## src/rtl/uart_pkg.sv

```systemverilog
// Shared UART types and defaults used by the transmit arbiter and its watchdog.
package uart_pkg;

    localparam int UART_DATA_W     = 8;
    localparam int UART_WDT_CYCLES = 1024;

    typedef enum logic [2:0] {
        IDLE,
        POP,
        LOAD,
        WAIT_BUSY,
        WAIT_DONE
    } arb_state_t;

endpackage

```

## src/rtl/uart_tx_arbiter_if.sv

```systemverilog
// Handshake bundle between the two byte FIFOs, the UART sender and the transmit arbiter.
interface uart_tx_arbiter_if #(
    parameter int DATA_W = uart_pkg::UART_DATA_W
);
    logic              empty0;
    logic              empty1;
    logic [DATA_W-1:0] data0;
    logic [DATA_W-1:0] data1;
    logic              rd_en0;
    logic              rd_en1;
    logic              txBusy;
    logic              txDone;
    logic [DATA_W-1:0] tx_data;
    logic              tx_start;
    logic [1:0]        grant;
    logic              arb_busy;
    logic              wdt_err;
    logic              err_clr;

    // Arbiter side
    modport master (
        input  empty0, empty1, data0, data1, txBusy, txDone, err_clr,
        output rd_en0, rd_en1, tx_data, tx_start, grant, arb_busy, wdt_err
    );

    // FIFOs / sender / host side
    modport slave (
        output empty0, empty1, data0, data1, txBusy, txDone, err_clr,
        input  rd_en0, rd_en1, tx_data, tx_start, grant, arb_busy, wdt_err
    );
endinterface

```

## src/rtl/uart_arb_wdt.sv

```systemverilog
// Saturating watchdog counter: cleared on load, counts while enabled, flags the last allowed cycle.
module uart_arb_wdt
    import uart_pkg::*;
#(
    parameter int WDT_CYCLES = UART_WDT_CYCLES
) (
    input  logic clk,
    input  logic rst_n,
    input  logic i_clr,
    input  logic i_en,
    output logic o_expire
);
    localparam int            CW    = (WDT_CYCLES > 1) ? $clog2(WDT_CYCLES) : 1;
    localparam logic [CW-1:0] LIMIT = CW'(WDT_CYCLES - 1);

    logic [CW-1:0] r_cnt;

    always_ff @(posedge clk or negedge rst_n) begin
        if (!rst_n) begin
            r_cnt <= '0;
        end else if (i_clr) begin
            r_cnt <= '0;
        end else if (i_en && (r_cnt != LIMIT)) begin
            r_cnt <= r_cnt + 1'b1;
        end
    end

    assign o_expire = (r_cnt == LIMIT);

endmodule

```

## src/rtl/uart_tx_arbiter.sv

```systemverilog
// Shares one UART sender between the button FIFO (req 0) and the echo FIFO (req 1).
// Define UART_TX_ARBITER_FIXED_PRIO_EN to make requester 0 win every contention.
module uart_tx_arbiter
    import uart_pkg::*;
#(
    parameter int DATA_W     = UART_DATA_W,
    parameter int WDT_CYCLES = UART_WDT_CYCLES
) (
    input logic               clk,
    input logic               rst_n,
    uart_tx_arbiter_if.master bus
);
    arb_state_t        r_state;
    logic              r_rd_en0;
    logic              r_rd_en1;
    logic              r_tx_start;
    logic [DATA_W-1:0] r_tx_data;
    logic [1:0]        r_grant;
    logic              r_arb_busy;
    logic              r_wdt_err;
    logic              r_last;

    logic [1:0]        w_req;
    logic              w_win;
    logic [DATA_W-1:0] w_data_g;
    logic              w_wdt_expire;

    assign w_req = {~bus.empty1, ~bus.empty0};

`ifdef UART_TX_ARBITER_FIXED_PRIO_EN
    assign w_win = ~w_req[0];
`else
    assign w_win = (w_req == 2'b11) ? ~r_last : w_req[1];
`endif

    assign w_data_g = r_grant[1] ? bus.data1 : bus.data0;

    uart_arb_wdt #(
        .WDT_CYCLES (WDT_CYCLES)
    ) u_wdt (
        .clk      (clk),
        .rst_n    (rst_n),
        .i_clr    (r_state == LOAD),
        .i_en     (r_state == WAIT_BUSY),
        .o_expire (w_wdt_expire)
    );

    always_ff @(posedge clk or negedge rst_n) begin
        if (!rst_n) begin
            r_state    <= IDLE;
            r_rd_en0   <= 1'b0;
            r_rd_en1   <= 1'b0;
            r_tx_start <= 1'b0;
            r_tx_data  <= '0;
            r_grant    <= '0;
            r_arb_busy <= 1'b0;
            r_wdt_err  <= 1'b0;
            r_last     <= 1'b1;
        end else begin
            r_rd_en0   <= 1'b0;
            r_rd_en1   <= 1'b0;
            r_tx_start <= 1'b0;
            // A watchdog set later in this block overrides the clear.
            if (bus.err_clr) begin
                r_wdt_err <= 1'b0;
            end
            case (r_state)
                IDLE: begin
                    if (w_req != 2'b00) begin
                        r_grant    <= {w_win, ~w_win};
                        r_rd_en0   <= ~w_win;
                        r_rd_en1   <= w_win;
                        r_arb_busy <= 1'b1;
                        r_state    <= POP;
                    end
                end
                POP: begin
                    r_tx_start <= 1'b1;
                    r_state    <= LOAD;
                end
                LOAD: begin
                    r_tx_data <= w_data_g;
                    r_state   <= WAIT_BUSY;
                end
                WAIT_BUSY: begin
                    if (bus.txBusy) begin
                        r_state <= WAIT_DONE;
                    end else if (w_wdt_expire) begin
                        r_wdt_err  <= 1'b1;
                        r_last     <= r_grant[1];
                        r_grant    <= '0;
                        r_arb_busy <= 1'b0;
                        r_state    <= IDLE;
                    end
                end
                WAIT_DONE: begin
                    if (bus.txDone) begin
                        r_last     <= r_grant[1];
                        r_grant    <= '0;
                        r_arb_busy <= 1'b0;
                        r_state    <= IDLE;
                    end
                end
                default: r_state <= IDLE;
            endcase
        end
    end

    // FIFO data only arrives during LOAD, so the sender sees it straight through then.
    assign bus.tx_data  = (r_state == LOAD) ? w_data_g : r_tx_data;
    assign bus.rd_en0   = r_rd_en0;
    assign bus.rd_en1   = r_rd_en1;
    assign bus.tx_start = r_tx_start;
    assign bus.grant    = r_grant;
    assign bus.arb_busy = r_arb_busy;
    assign bus.wdt_err  = r_wdt_err;

endmodule

```

## src/flat_wrapper.sv

```systemverilog
// flat-port wrapper written by rule: the top's interface ports become plain ports
module uart_tx_arbiter_flat import uart_pkg::*;
#(
    parameter int DATA_W     = UART_DATA_W,
    parameter int WDT_CYCLES = UART_WDT_CYCLES
)
  (clk, rst_n, bus_empty0, bus_empty1, bus_data0, bus_data1, bus_txBusy, bus_txDone, bus_err_clr, bus_rd_en0, bus_rd_en1, bus_tx_data, bus_tx_start, bus_grant, bus_arb_busy, bus_wdt_err);
  uart_tx_arbiter_if #(.DATA_W(DATA_W)) bus_i ();
  input logic clk;
  input logic rst_n;
  input wire logic [$bits(bus_i.empty0)-1:0] bus_empty0;
  input wire logic [$bits(bus_i.empty1)-1:0] bus_empty1;
  input wire logic [$bits(bus_i.data0)-1:0] bus_data0;
  input wire logic [$bits(bus_i.data1)-1:0] bus_data1;
  input wire logic [$bits(bus_i.txBusy)-1:0] bus_txBusy;
  input wire logic [$bits(bus_i.txDone)-1:0] bus_txDone;
  input wire logic [$bits(bus_i.err_clr)-1:0] bus_err_clr;
  output wire logic [$bits(bus_i.rd_en0)-1:0] bus_rd_en0;
  output wire logic [$bits(bus_i.rd_en1)-1:0] bus_rd_en1;
  output wire logic [$bits(bus_i.tx_data)-1:0] bus_tx_data;
  output wire logic [$bits(bus_i.tx_start)-1:0] bus_tx_start;
  output wire logic [$bits(bus_i.grant)-1:0] bus_grant;
  output wire logic [$bits(bus_i.arb_busy)-1:0] bus_arb_busy;
  output wire logic [$bits(bus_i.wdt_err)-1:0] bus_wdt_err;
  assign bus_i.empty0 = bus_empty0;
  assign bus_i.empty1 = bus_empty1;
  assign bus_i.data0 = bus_data0;
  assign bus_i.data1 = bus_data1;
  assign bus_i.txBusy = bus_txBusy;
  assign bus_i.txDone = bus_txDone;
  assign bus_i.err_clr = bus_err_clr;
  assign bus_rd_en0 = bus_i.rd_en0;
  assign bus_rd_en1 = bus_i.rd_en1;
  assign bus_tx_data = bus_i.tx_data;
  assign bus_tx_start = bus_i.tx_start;
  assign bus_grant = bus_i.grant;
  assign bus_arb_busy = bus_i.arb_busy;
  assign bus_wdt_err = bus_i.wdt_err;
  uart_tx_arbiter #(.DATA_W(DATA_W), .WDT_CYCLES(WDT_CYCLES)) u_core (.clk(clk), .rst_n(rst_n), .bus(bus_i));
endmodule
```

## config.mk

```make
export PLATFORM = asap7
export DESIGN_NAME = uart_tx_arbiter_flat
export DESIGN_NICKNAME = d
export VERILOG_FILES = /design/src/rtl/uart_pkg.sv /design/src/rtl/uart_tx_arbiter_if.sv /design/src/rtl/uart_arb_wdt.sv /design/src/rtl/uart_tx_arbiter.sv /design/src/flat_wrapper.sv
export SDC_FILE = /design/constraint.sdc
export NUM_CORES = 1
export LEC_CHECK = 0
export ABC_CLOCK_PERIOD_IN_PS = 374
export BUFFER_PORTS_ARGS = -buffer_cell BUFx2_ASAP7_75t_R
export CORE_ASPECT_RATIO = 0.6
export CORE_MARGIN = 1.5
export CORE_UTILIZATION = 50
export CORNER = WC
export DETAILED_ROUTE_END_ITERATION = 12
export GPL_ROUTABILITY_DRIVEN = 0
export PLACE_DENSITY_LB_ADDON = 0.3
export SYNTH_ARGS = -nofsm -noshare
export SYNTH_HDL_FRONTEND = slang
export SYNTH_SLANG_ARGS = --single-unit
```

## constraint.sdc

```tcl
# times in ps, capacitances in fF
create_clock -name clk -period 374 [get_ports clk]
set_clock_uncertainty 10 [all_clocks]
set_input_delay 37.4 -clock clk [delete_from_list [all_inputs] [get_ports clk]]
set_output_delay 37.4 -clock clk [all_outputs]
set_load 1 [all_outputs]
```

After elaboration in Yosys (flattened, before gate mapping) --
Index checks and enable logic that the tools add are counted.
Word-level totals: logic and storage cells 69, bits in registers 29, bits of input ports 23, output and inout port bits 15
Cells by class: $add $sub $neg 1, equality and inequality tests 12, muxes and demuxes 33, reductions and logical operators 9, bitwise logic cells 4
Operators with widths (number):
- 2-to-1 mux 10 bit | 2
- 2-to-1 mux 1 bit | 17
- 2-to-1 mux 8 bit | 2
- one-hot mux 3 bit (5 select lines) | 1
- 2-to-1 mux 3 bit | 4
- adder 10 x 1 -> 10 bit (second input constant) | 1
- == test 10 bit (second input constant) | 1
- inequality test 10 bit (second input constant) | 1
- 2-to-1 mux 2 bit | 4
- == test 3 x 2 -> 1 bit (second input constant) | 2
- one-hot mux 2 bit (3 select lines) | 1
- nonzero test 2 bit | 3
- AND reduction 5 bit | 1
- inequality test 2 x 1 -> 1 bit (second input constant) | 2
- inequality test 2 bit (second input constant) | 2
- inverter 1 bit | 4
- AND reduction 4 bit | 1
- == test 3 x 1 -> 1 bit (second input constant) | 1
- == test 3 bit (second input constant) | 1
- zero test 3 bit | 1
- inequality test 3 x 2 -> 1 bit (second input constant) | 1
- one-hot mux 1 bit (3 select lines) | 1
- AND reduction 3 bit | 1
- nonzero test 3 bit | 1
- 3 further kinds | 3

Depth between registers and ports, before layout --
Gate-level depths: netlist (run 1).
depth after elaboration 6, gate-level depth with buffers 6, mapped depth without buffers 4

Hierarchy --
A second synthesis (run 1) with hierarchy kept.
Unflattened totals: cell total of the unflattened synthesis 158, area, all modules 22.453 um^2
Modules (own cells, without submodules):
- uart_tx_arbiter | cells an instance 101, instances 1, area an instance 14.274 um^2, sequential area each 7.203 um^2
- uart_arb_wdt | cells an instance 57, instances 1, area an instance 8.179 um^2, sequential area each 3.791 um^2

Least setup slack after synthesis (run 1) --
No wires, ideal clock.
path type register -> register, start point register u_core.r_state[0], end point register u_core.u_wdt.r_cnt[5], arrival time 368.5 ps, slack -15.4 ps, stages on the path, launching flop included 5, data required time 353.1 ps, library setup time 10.9 ps, cell sequence DFFASRHQNx1 -> OR2x6 -> OR5x1 -> OR5x1 -> AND3x2
Between the ends: longest elaborated chain between the ends 3, elaborated cells between the ends (all ways) 5, classes of those cells 2 x eq/ne; 1 x mux; 2 x reduce/logical
Ends and longest elaborated chain:
- start: declaration | line uart_tx_arbiter.sv:13 | arb_state_t r_state;
- start signal: assignment | line uart_tx_arbiter.sv:50 | r_state <= IDLE;
- start signal: assignment | line uart_tx_arbiter.sv:74 | r_state <= POP;
- start signal: assignment | line uart_tx_arbiter.sv:79 | r_state <= LOAD;
- == test 3 x 2 -> 1 bit | line uart_tx_arbiter.sv:44 | .i_en (r_state == WAIT_BUSY),
- logical AND 1 bit | line uart_arb_wdt.sv:23 | end else if (i_en && (r_cnt != LIMIT)) begin
- nonzero test 2 bit (no line)
- end signal: assignment | line uart_arb_wdt.sv:24 | r_cnt <= r_cnt + 1'b1;
- end: declaration | line uart_arb_wdt.sv:16 | logic [CW-1:0] r_cnt;
Parallel ways exist; a longest one is shown, timed or not. A chain may end at the register's enable or synchronous reset.

Worst setup path in the final report (run 1) --
start point register u_core.r_state[0], end point output port bus_tx_data[7]
Between the ends: longest elaborated chain between the ends 2
Ends and longest elaborated chain:
- == test 3 x 2 -> 1 bit | line uart_tx_arbiter.sv:110 | assign bus.tx_data = (r_state == LOAD) ? w_data_g : r_tx_data;
- 2-to-1 mux 8 bit | line uart_tx_arbiter.sv:110
- end: declaration | line flat_wrapper.sv:20 | output wire logic [$bits(bus_i.tx_data)-1:0] bus_tx_data;
Every way passes these cells.

==> reports/summary.txt, run 1 <==
hold crit path type -> in2reg
DRC violations left -> 0
CP max stage delay -> 107 ps
Crit Path Class -> reg2out
flop and latch count out of synthesis -> 29
CTS tree -> done
Die X -> 11.9 µm
Max Cap Viol -> 0
I/O pin total -> 38
worst skew pair latency -> 75 ps
synthesized area -> 23.9 µm²
worst path cell trace -> BUFx3, INVx1, OR3x1, BUFx6f, AOI21x1, BUFx3
Setup Viol. Count Final -> 22
top cells by count, synth -> 29 x DFFASRHQNx1, 29 x INVx1, 12 x NAND2x1
Gate Count Post-Synth -> 169
cell accounting for the most synthesized area -> DFFASRHQNx1
CTS Sinks -> 29
clock power share -> 0.099
Std-Cell Rows -> 19
Max Buffers Root-to-Sink -> 2
Synth area leaders -> DFFASRHQNx1 46%, OA211x2 5.4%, INVx1 5.3%, AOI21x1 4.9%, NAND2x1 4.4%
CP Max Fanout -> 14
arrival time at the worst endpoint -> 391 ps
failing checks -> setup timing
Tmin final -> 438 ps
Lkg Pwr -> 375 nW
Setup crit end kind -> output pin
drt pass-1 iters -> 2
pwr dens -> 11900 mW/mm²
Worst Hold Slack -> 6.15 ps
register area share after synthesis -> 0.460
outcome -> finished with violations
Rel. slew slack -> 0.688
largest net degree at the start of global routing -> 16
clk slew on worst S/H paths -> 43 ps
routed wire length -> 577 µm
GRT Total Usage -> 0.0714
library cells used by synthesis -> 31
Net Sw Frac -> 0.372
worst setup margin -> -64.4 ps
total number of vias -> 2128
CP required -> 327 ps
Synth top area share -> 0.460
CTS buffer count -> 5
Reg power frac -> 0.263
CP Launch Type -> flip-flop
period utilisation layout -> 1.17
die height -> 8.35 µm
Worst VDD drop -> 4.87 mV
Initial Util -> 0.522
Worst Max-Slew Pin Slew -> 99.8 ps
fin util -> 0.757
die footprint -> 99.6 µm²
share of layout cells above drive strength 1 -> 0.483
vias in the first global route -> 1867
gr ovfl total -> 0
CTS H-tree depth -> 2
placeable core area -> 45.7 µm²
vias per cell -> 6.45
CP max-delay cell -> DFFASRHQNx1
final net count -> 314
fmax -> 2.28 GHz
diode count -> 0
DRC violation total after the first TritonRoute iteration -> 47
Int Power -> 0.259 mW
mean post-synth cell area -> 0.141 µm²
pins over their slew limit -> 0
RSZ-0062 raised after global routing -> true
first-pass GRT wire length -> 880 µm
count of buffers from port buffering -> 37
Wirelength per Cell -> 1.75 µm
Root Buffer -> BUFx2
switching power -> 0.153 mW
combinational power share -> 0.638
DPL Wire Length -> 378 µm
antenna viol nets, final -> 0
top_reg_cell synth -> DFFASRHQNx1
FFs w/ async S/R, synth -> 1.00
CP most frequent cell -> BUFx3
Yosys warnings -> 1
Hold Vio Cnt, Final -> 0
synthesis-to-layout area growth -> 44.9%
-- worst paths after layout --
check	start	end	slack [ps]	cells past startpoint
worst max-delay path	u_core.r_state[0]$_DFFE_PN0P_	bus_tx_data[7]	-64	6
worst min-delay path	bus_data0[4]	u_core.r_tx_data[4]$_DFF_PN0_	6	4
worst max register to register	u_core.r_state[1]$_DFFE_PN0P_	u_core.bus.arb_busy$_DFFE_PN0P_	-43	7
worst min register to register	u_core.bus.arb_busy$_DFFE_PN0P_	u_core.bus.arb_busy$_DFFE_PN0P_	70	1
max in group asynchronous	rst_n	u_core.r_last$_DFFE_PN1P_	267	4
min in group asynchronous	rst_n	u_core.bus.grant[1]$_DFFE_PN0P_	23	4
-- through the flow --
stage               instances  setup TNS [ps]  setup WS, ps  instance area (µm²)  total power, mW
finish                    330            -899         -64.4                 34.6            0.413
global route              330           -1100         -79.9                 34.6            0.427
CTS                       319            -522         -53.7                 33.4            0.389
detailed placement        290            -132         -14.7                 30.4            0.307
global placement          290           -75.3         -8.83                 30.4            0.306
floorplan                 197           -9.18         -4.33                 25.1            0.243
-- cell usage in the layout (no fill, tap or decap), drive strengths merged --
master     netlist  final
AO221            1      1
AOI21           10     10
AO211            1      1
AO31             2      2
OR5              2      2
NOR3             3      3
OA21             2      2
AND3            11     11
BUF             10    105
AO32             2      2
NAND2           12     12
OR4              8      8
OR2              4      4
AND2             3      3
TIEHI            1     29
DFFASRHQN       29     29
OA211           11     11
OAI21            2      2
OR3              6      6
AOI211           1      1
AO21             9      9
INV             30     30
OA22             2      2
NOR2             6      6
AND4             1      1
-- state kept, by name, indices dropped and copies added, names as in the netlist, 2 cells and up --
signal              cells
u_core.u_wdt.r_cnt     10
u_core.r_tx_data        8
u_core.r_state          3
u_core.bus.grant        2
-- critical path: cells and delay by family, from the launching register on --
family	cells	cell delay, ps
compound gates	1	26
buf+inv	4	126
flops	1	107
simple gates	1	51
-- kinds of logic after synthesis --
| logic type | after synthesis | synth area share |
|---|---|---|
| AOI/OAI and AO/OA | 43 | 0.219 |
| and+or+nand+nor | 56 | 0.230 |
| DFF | 29 | 0.460 |
| other | 1 | 0.00183 |
| buffers and inverters | 40 | 0.0897 |
-- layer usage --
metal  wire, µm  GRT usage
M2          213      0.173
M5           31     0.0272
M3          263      0.122
M4           69     0.0323
M6            0          0
M7            0          0
-- area by class of cell --
| cell class | count | area [µm²] |
|---|---|---|
| clock buffers | 8 | 0.583 |
| fillers | 202 | 11.1 |
| inverters | 30 | 1.34 |
| multi-input cells | 99 | 11.1 |
| flip-flops and latches | 29 | 11.0 |
| well taps | 38 | 1.11 |
| tie cells | 29 | 1.27 |
| repair buffers | 97 | 8.24 |
-- power groups by stage --
stage | registers, mW | logic (mW) | clock network (mW)
finish | 0.108 | 0.263 | 0.0408
global route | 0.110 | 0.274 | 0.0438
CTS | 0.108 | 0.240 | 0.0403
detailed placement | 0.112 | 0.196 | 0
global placement | 0.111 | 0.194 | 0
floorplan | 0.112 | 0.131 | 0
-- what timing repair did --
| item | 4_1_cts | 5_1_grt |
|---|---|---|
| endpoints found under the setup margin | 17 | 26 |
| gates cloned | 1 | 0 |
| hold endpoints to repair | 16 | 7 |
| setup buffers | 16 | 10 |
| resized for setup | 23 | 15 |
| hold buffers | 4 | 4 |
| pin swaps | 27 | 15 |
No activity file was read; power rests on OpenSTA's default activity.
==> run 2: changes to the inputs <==
--- a/config.mk
+++ b/config.mk
@@ -5,12 +5,13 @@
 export SDC_FILE = /design/constraint.sdc
 export NUM_CORES = 1
 export LEC_CHECK = 0
-export ABC_CLOCK_PERIOD_IN_PS = 374
+export ABC_CLOCK_PERIOD_IN_PS = 370
 export BUFFER_PORTS_ARGS = -buffer_cell BUFx2_ASAP7_75t_R
 export CORE_ASPECT_RATIO = 0.6
 export CORE_MARGIN = 1.5
-export CORE_UTILIZATION = 50
+export CORE_UTILIZATION = 51
 export CORNER = WC
+export CTS_BUF_LIST = BUFx8_ASAP7_75t_R
 export DETAILED_ROUTE_END_ITERATION = 12
 export GPL_ROUTABILITY_DRIVEN = 0
 export PLACE_DENSITY_LB_ADDON = 0.3
==> constraint.sdc (replaced) <==
# times in ps, capacitances in fF
create_clock -name clk -period 370 [get_ports clk]
set_clock_uncertainty 10 [all_clocks]
set_input_delay 37 -clock clk [delete_from_list [all_inputs] [get_ports clk]]
set_output_delay 37 -clock clk [all_outputs]
set_load 2 [all_outputs]
==> run 2 against run 1 <==
Net effect:
- the flow still finishes with violations (setup timing)
- sequential cell count unchanged
- register-to-register slack improved by 2 ps
- via count down 2.9%
- power up 12%
- critical endpoint is now bus_tx_data[1]
==> reports/summary.txt, run 2 (synthesis results as in run 1) <==
arrival time at the worst endpoint -> 365 ps (-26 ps)
Wirelength per Cell -> 1.80 µm (+3.2%)
pwr dens -> 13300 mW/mm² (+12%)
gr ovfl total -> 0 (unchanged)
die height -> 8.30 µm (-0.63%)
Net Sw Frac -> 0.365 (-0.00656)
Max Buffers Root-to-Sink -> 2 (unchanged)
top flop regs -> u_core.u_wdt.r_cnt x10, u_core.r_tx_data x8, u_core.r_state x3
worst r2r path cells -> 5 (-2)
CP Launch Type -> flip-flop
worst path cell trace -> INVx2, BUFx6f, NAND2x1, OA211x2, AOI21x1, BUFx3
WL M3 -> 275 µm (+4.6%)
synthesis-to-layout area growth -> 45.7%
Worst Hold Launch -> bus_txBusy
total negative setup slack -> -639 ps (+260 ps)
CP max stage delay -> 100 ps (-7 ps)
clk slew on worst S/H paths -> 19 ps (-24 ps)
Biggest register -> u_core.u_wdt.r_cnt
commonest non-fill, non-tap cell in the layout -> BUFx2
RSZ-0062 raised after global routing -> true
period utilisation layout -> 1.11
first-pass GRT wire length -> 883 µm (+0.34%)
worst setup margin -> -41.6 ps (+22.8 ps)
GRT Total Usage -> 0.0713 (-0.0000833)
clock power share -> 0.165 (+0.066)
WL M2 -> 202 µm (-5.2%)
hold crit path type -> in2reg
CTS buffer count -> 5 (unchanged)
switching power -> 0.169 mW (+10%)
Setup WS pre-CTS -> -8.95 ps (+5.72 ps)
r2r startpoint -> u_core.r_state[0]$_DFFE_PN0P_
total number of vias -> 2067 (-2.9%)
Min-Delay Endpoint -> u_core.r_state[0]$_DFFE_PN0P_
Worst Max-Slew Pin Slew -> 155 ps (+55.4 ps)
count of buffers from port buffering -> 37 (unchanged)
Hold Vio Cnt, Final -> 0 (unchanged)
combinational power share -> 0.595 (-0.043)
Setup Viol. Count Final -> 21 (-4.5%)
CP required -> 323 ps (-4 ps)
CTS H-tree depth -> 2 (unchanged)
worst skew pair latency -> 66 ps (-10 ps)
I/O pin total -> 38 (unchanged)
DPL Wire Length -> 382 µm (+1.2%)
commonest cells after routing, fill and taps aside -> 63 x BUFx2, 29 x DFFASRHQNx1, 29 x TIEHIx1
Max Cap Viol -> 0 (unchanged)
Root Buffer -> BUFx8
CTS tree -> done
Int Power -> 0.294 mW (+14%)
final net count -> 306 (-2.5%)
pins over their slew limit -> 0 (unchanged)
Lkg Pwr -> 372 nW (-0.63%)
antenna viol nets, final -> 0 (unchanged)
CP max-delay cell -> DFFASRHQNx1
r2r setup slk -> -41 ps (+2 ps)
CP Max Fanout -> 5 (-9)
Worst Hold Slack -> 7.83 ps (+1.68 ps)
Die X -> 11.8 µm (-0.74%)
Crit Path Class -> reg2out
Setup crit end kind -> output pin
Rel. slew slack -> 0.515 (-0.173)
Tmin final -> 412 ps
vias in the first global route -> 1879 (+0.64%)
Hold Path Cell Cnt -> 3 (-1)
fmax -> 2.43 GHz
Reg power frac -> 0.241 (-0.022)
Std-Cell Rows -> 19 (unchanged)
M4 WL -> 71 µm (+2.9%)
DRC violation total after the first TritonRoute iteration -> 45 (-4.3%)
fin util -> 0.770 (+0.0135)
CTS Sinks -> 29 (unchanged)
Worst VDD drop -> 5.07 mV (+4.0%)
failing checks -> setup timing
reg2reg end -> u_core.u_wdt.r_cnt[6]$_DFFE_PN0P_
diode count -> 0 (unchanged)
routed wire length -> 581 µm (+0.69%)
die footprint -> 98.2 µm² (-1.4%)
largest net degree at the start of global routing -> 24 (+8)
drt pass-1 iters -> 4 (+2)
outcome -> finished with violations
placeable core area -> 45.2 µm² (-1.2%)
share of layout cells above drive strength 1 -> 0.489 (+0.00656)
DRC violations left -> 0 (unchanged)
vias per cell -> 6.42 (-0.45%)
Largest register FFs -> 10 (unchanged)
Initial Util -> 0.529 (+0.00641)
run 2: layout make-up:
type,count,area [µm²]
Sequential cell,29,11.0
Tie cell,29,1.27
Timing Repair Buffer,88,7.28
Multi-Input combinational cell,100,11.5
Clock buffer,7,1.22
Clock inverter,1,0.0583
Fill cell,214,10.4
Tap cell,38,1.11
Inverter,30,1.37
run 2: worst max-delay path by stage:
stage | start | endpoint | slack, ps | depth (start not counted)
6_report | u_core.bus.grant[1]$_DFFE_PN0P_ | bus_tx_data[1] | -42 | 6
5_1_grt | u_core.bus.grant[1]$_DFFE_PN0P_ | bus_tx_data[1] | -53 | 6
4_1_cts | u_core.bus.grant[1]$_DFFE_PN0P_ | bus_tx_data[0] | -41 | 6
3_5_place_dp | u_core.r_state[1]$_DFFE_PN0P_ | u_core.u_wdt.r_cnt[5]$_DFFE_PN0P_ | -9 | 4
3_3_place_gp | u_core.r_state[1]$_DFFE_PN0P_ | u_core.u_wdt.r_cnt[5]$_DFFE_PN0P_ | -3 | 4
2_1_floorplan | u_core.u_wdt.r_cnt[4]$_DFFE_PN0P_ | u_core.u_wdt.r_cnt[8]$_DFFE_PN0P_ | -8 | 4
run 2: repair_timing:
item                                    in CTS  in global routing
endpoints found under the hold margin       22                  0
pin swaps                                   20                 10
resized for setup                           28                 10
setup buffers                               15                  3
hold buffers                                 2                  0
gates cloned                                 3                  0
endpoints found under the setup margin      16                 23
run 2: stage by stage:
step	total power [mW]	std cells	cell area [µm²]
6_report	0.463	322	34.8
5_1_grt	0.477	322	34.8
4_1_cts	0.446	319	34.1
3_5_place_dp	0.318	291	30.4
3_3_place_gp	0.316	291	30.4
2_1_floorplan	0.256	197	25.2
run 2: power groups by stage:
| stage | combinational, mW | sequential (mW) | clock, mW |
|---|---|---|---|
| finish | 0.276 | 0.112 | 0.0763 |
| global placement | 0.203 | 0.113 | 0 |
| CTS | 0.259 | 0.111 | 0.0766 |
| floorplan | 0.142 | 0.113 | 0 |
| global route | 0.285 | 0.113 | 0.0792 |
| detailed placement | 0.204 | 0.114 | 0 |
run 2: metal layers:
metal / track usage / vias up / part of all wire
M6: 0 / 0 / 0
M1: - / 774 / -
M2: 0.170 / 1094 / 0.35
M4: 0.0222 / 36 / 0.12
M5: 0.0330 / 0 / 0.057
M7: 0 / - / 0
M3: 0.127 / 163 / 0.47
run 2: worst max-delay path, delay by kind of cell, from the launching register on:
family | cells | cell delay (ps)
buffers and inverters | 3 | 103
flip-flops | 1 | 100
AND/OR/NAND/NOR | 1 | 13
AO/OA/AOI/OAI | 2 | 80
==> run 3: changes to the inputs <==
--- a/config.mk
+++ b/config.mk
@@ -14,7 +14,7 @@
 export CTS_BUF_LIST = BUFx8_ASAP7_75t_R
 export DETAILED_ROUTE_END_ITERATION = 12
 export GPL_ROUTABILITY_DRIVEN = 0
-export PLACE_DENSITY_LB_ADDON = 0.3
+export PLACE_DENSITY_LB_ADDON = 0.08
 export SYNTH_ARGS = -nofsm -noshare
 export SYNTH_HDL_FRONTEND = slang
 export SYNTH_SLANG_ARGS = --single-unit
==> run 3 against run 2 <==
Net effect:
- the flow still finishes with violations (setup timing)
- via count about the same
- final cell count up 0.62%
- die area unchanged
- sequential share of layout area down 0.28 points
- wire length up 0.69%
- largest cell class unchanged
- critical endpoint is now bus_tx_data[0]
- design area up 0.88%
==> reports/summary.txt, run 3 (synthesis results as in run 1) <==
Tmin final -> 410 ps (-1.82 ps)
worst path cell trace -> INVx1, AND3x4, OA211x2, AOI21x1, BUFx3
Worst Max-Slew Pin Slew -> 132 ps (-23.4 ps)
first-pass GRT wire length -> 905 µm (+2.5%)
gr ovfl total -> 0 (unchanged)
CTS buffer count -> 5 (unchanged)
period utilisation layout -> 1.11 (-0.00491)
pins over their slew limit -> 0 (unchanged)
worst r2r path cells -> 6 (+1)
GRT Total Usage -> 0.0717 (+0.000375)
Std-Cell Rows -> 19 (unchanged)
Setup Viol. Count Final -> 18 (-14%)
placeable core area -> 45.2 µm² (unchanged)
Max Cap Viol -> 0 (unchanged)
Initial Util -> 0.529 (unchanged)
fmax -> 2.44 GHz (+0.44%)
DRC violations left -> 0 (unchanged)
CP max-delay cell -> DFFASRHQNx1
CTS tree -> done
drt pass-1 iters -> 3 (-1)
CP Launch Type -> flip-flop
crit path to -> bus_tx_data[0]
CP max stage delay -> 100 ps (about the same)
top flop regs -> u_core.u_wdt.r_cnt x10, u_core.r_tx_data x8, u_core.r_state x3
Worst Hold Slack -> 2.52 ps (-5.31 ps)
fin util -> 0.777 (+0.00678)
RSZ-0062 raised after global routing -> true
commonest non-fill, non-tap cell in the layout -> BUFx2
CP Max Fanout -> 5 (unchanged)
routed wire length -> 585 µm (+0.69%)
Final Power -> 0.450 mW (-2.8%)
worst skew pair latency -> 65 ps (about the same)
worst setup margin -> -39.8 ps (+1.82 ps)
r2r startpoint -> u_core.r_state[0]$_DFFE_PN0P_
I/O pin total -> 38 (unchanged)
die height -> 8.30 µm (unchanged)
largest net degree at the start of global routing -> 19 (-21%)
DRC violation total after the first TritonRoute iteration -> 71 (+58%)
arrival time at the worst endpoint -> 363 ps (-2 ps)
Die X -> 11.8 µm (unchanged)
Post-DP Area -> 30.6 µm² (+0.57%)
Max Buffers Root-to-Sink -> 2 (unchanged)
final net count -> 309 (+0.98%)
total number of vias -> 2066 (-0.048%)
Biggest register -> u_core.u_wdt.r_cnt
clk slew on worst S/H paths -> 20 ps (about the same)
count of buffers from port buffering -> 37 (unchanged)
Critical Path Start -> u_core.r_state[1]$_DFFE_PN0P_
commonest cells after routing, fill and taps aside -> 63 x BUFx2, 29 x INVx1, 29 x DFFASRHQNx1, 29 x TIEHIx1, 15 x BUFx3
Wirelength per Cell -> 1.81 µm (about the same)
Crit Path Class -> reg2out
synthesis-to-layout area growth -> 46.9%
Root Buffer -> BUFx8
antenna viol nets, final -> 0 (unchanged)
final non-filler cell total -> 324 (+0.62%)
DPL Wire Length -> 396 µm (+3.7%)
r2r setup slk -> -29 ps (+12 ps)
share of layout cells above drive strength 1 -> 0.483 (-0.00692)
vias in the first global route -> 1943 (+3.4%)
die footprint -> 98.2 µm² (unchanged)
reg2reg end -> u_core.u_wdt.r_cnt[5]$_DFFE_PN0P_
CTS Sinks -> 29 (unchanged)
Worst VDD drop -> 5.27 mV (+4.0%)
CP required -> 323 ps (about the same)
pwr dens -> 12800 mW/mm² (-3.7%)
Hold Vio Cnt, Final -> 0 (unchanged)
diode count -> 0 (unchanged)
vias per cell -> 6.38 (-0.67%)
CTS H-tree depth -> 2 (unchanged)
Setup crit end kind -> output pin
outcome -> finished with violations
Lkg Pwr -> 389 nW (+4.5%)
final instance area -> 35.1 µm² (+0.88%)
hold crit path type -> in2async
Largest register FFs -> 10 (unchanged)
Rel. slew slack -> 0.588 (+0.0730)
dpl cells -> 291 (unchanged)
failing checks -> setup timing
[run 3: cell types whose count changed in the layout (fill, tap and decap cells not counted), sizes merged]
cell  delta
BUF      +2
[run 3: report_power, final]
part	switching (mW)	internal [mW]
sequential	0.0131	0.0974
combinational	0.126	0.145
clock	0.0248	0.0433
total	0.164	0.286
[run 3: worst max-delay path: cells and delay by family, from the launching register on]
family,cells,cell delay (ps)
compound gates,2,85
simple gates,1,48
buf+inv,2,63
flops,1,100
[run 3: how the worst min path moves through the flow]
| stage | startpoint | end | slack [ps] |
|---|---|---|---|
| after floorplan | rst_n | u_core.r_last$_DFFE_PN1P_ | -16 |
| after global placement | rst_n | u_core.r_state[0]$_DFFE_PN0P_ | 54 |
| after detailed placement | rst_n | u_core.r_state[0]$_DFFE_PN0P_ | 54 |
| after CTS | rst_n | u_core.r_state[0]$_DFFE_PN0P_ | 5 |
| after global routing | rst_n | u_core.u_wdt.r_cnt[3]$_DFFE_PN0P_ | 7 |
| final | rst_n | u_core.r_tx_data[3]$_DFF_PN0_ | 3 |
[run 3: area by class of cell]
cell class	instances	area (µm²)
multi-input combinational	100	11.5
sequential	29	11.0
fill	227	10.1
timing repair buffer	91	7.80
inverter	30	1.34
tie	29	1.27
tap	38	1.11
clock buffer	6	1.05
clock inverter	1	0.0437
[run 3: what timing repair did]
item / in CTS / in global routing
setup buffers: 13 / 8
pin swaps: 21 / 20
setup endpoints to repair: 12 / 23
cloned: 2 / 1
hold buffers: 2 / 0
hold endpoints to repair: 18 / 0
gates resized for setup: 21 / 17
[run 3: through the flow]
stage | TNS, ps | setup WS [ps]
4_1_cts | -414 | -38.7
2_1_floorplan | -31.2 | -8.33
3_3_place_gp | -5.43 | -4.43
6_report | -459 | -39.8
5_1_grt | -603 | -50.3
3_5_place_dp | -29.5 | -9.15
[run 3: layer usage]
layer	global-route usage	wire, µm	vias to the layer above	share of wire
M1	-	-	779	-
M2	0.166	216	1101	0.37
M7	0	0	-	0
M5	0.0269	29	0	0.050
M6	0	0	0	0
M3	0.134	274	151	0.47
M4	0.0264	65	35	0.11
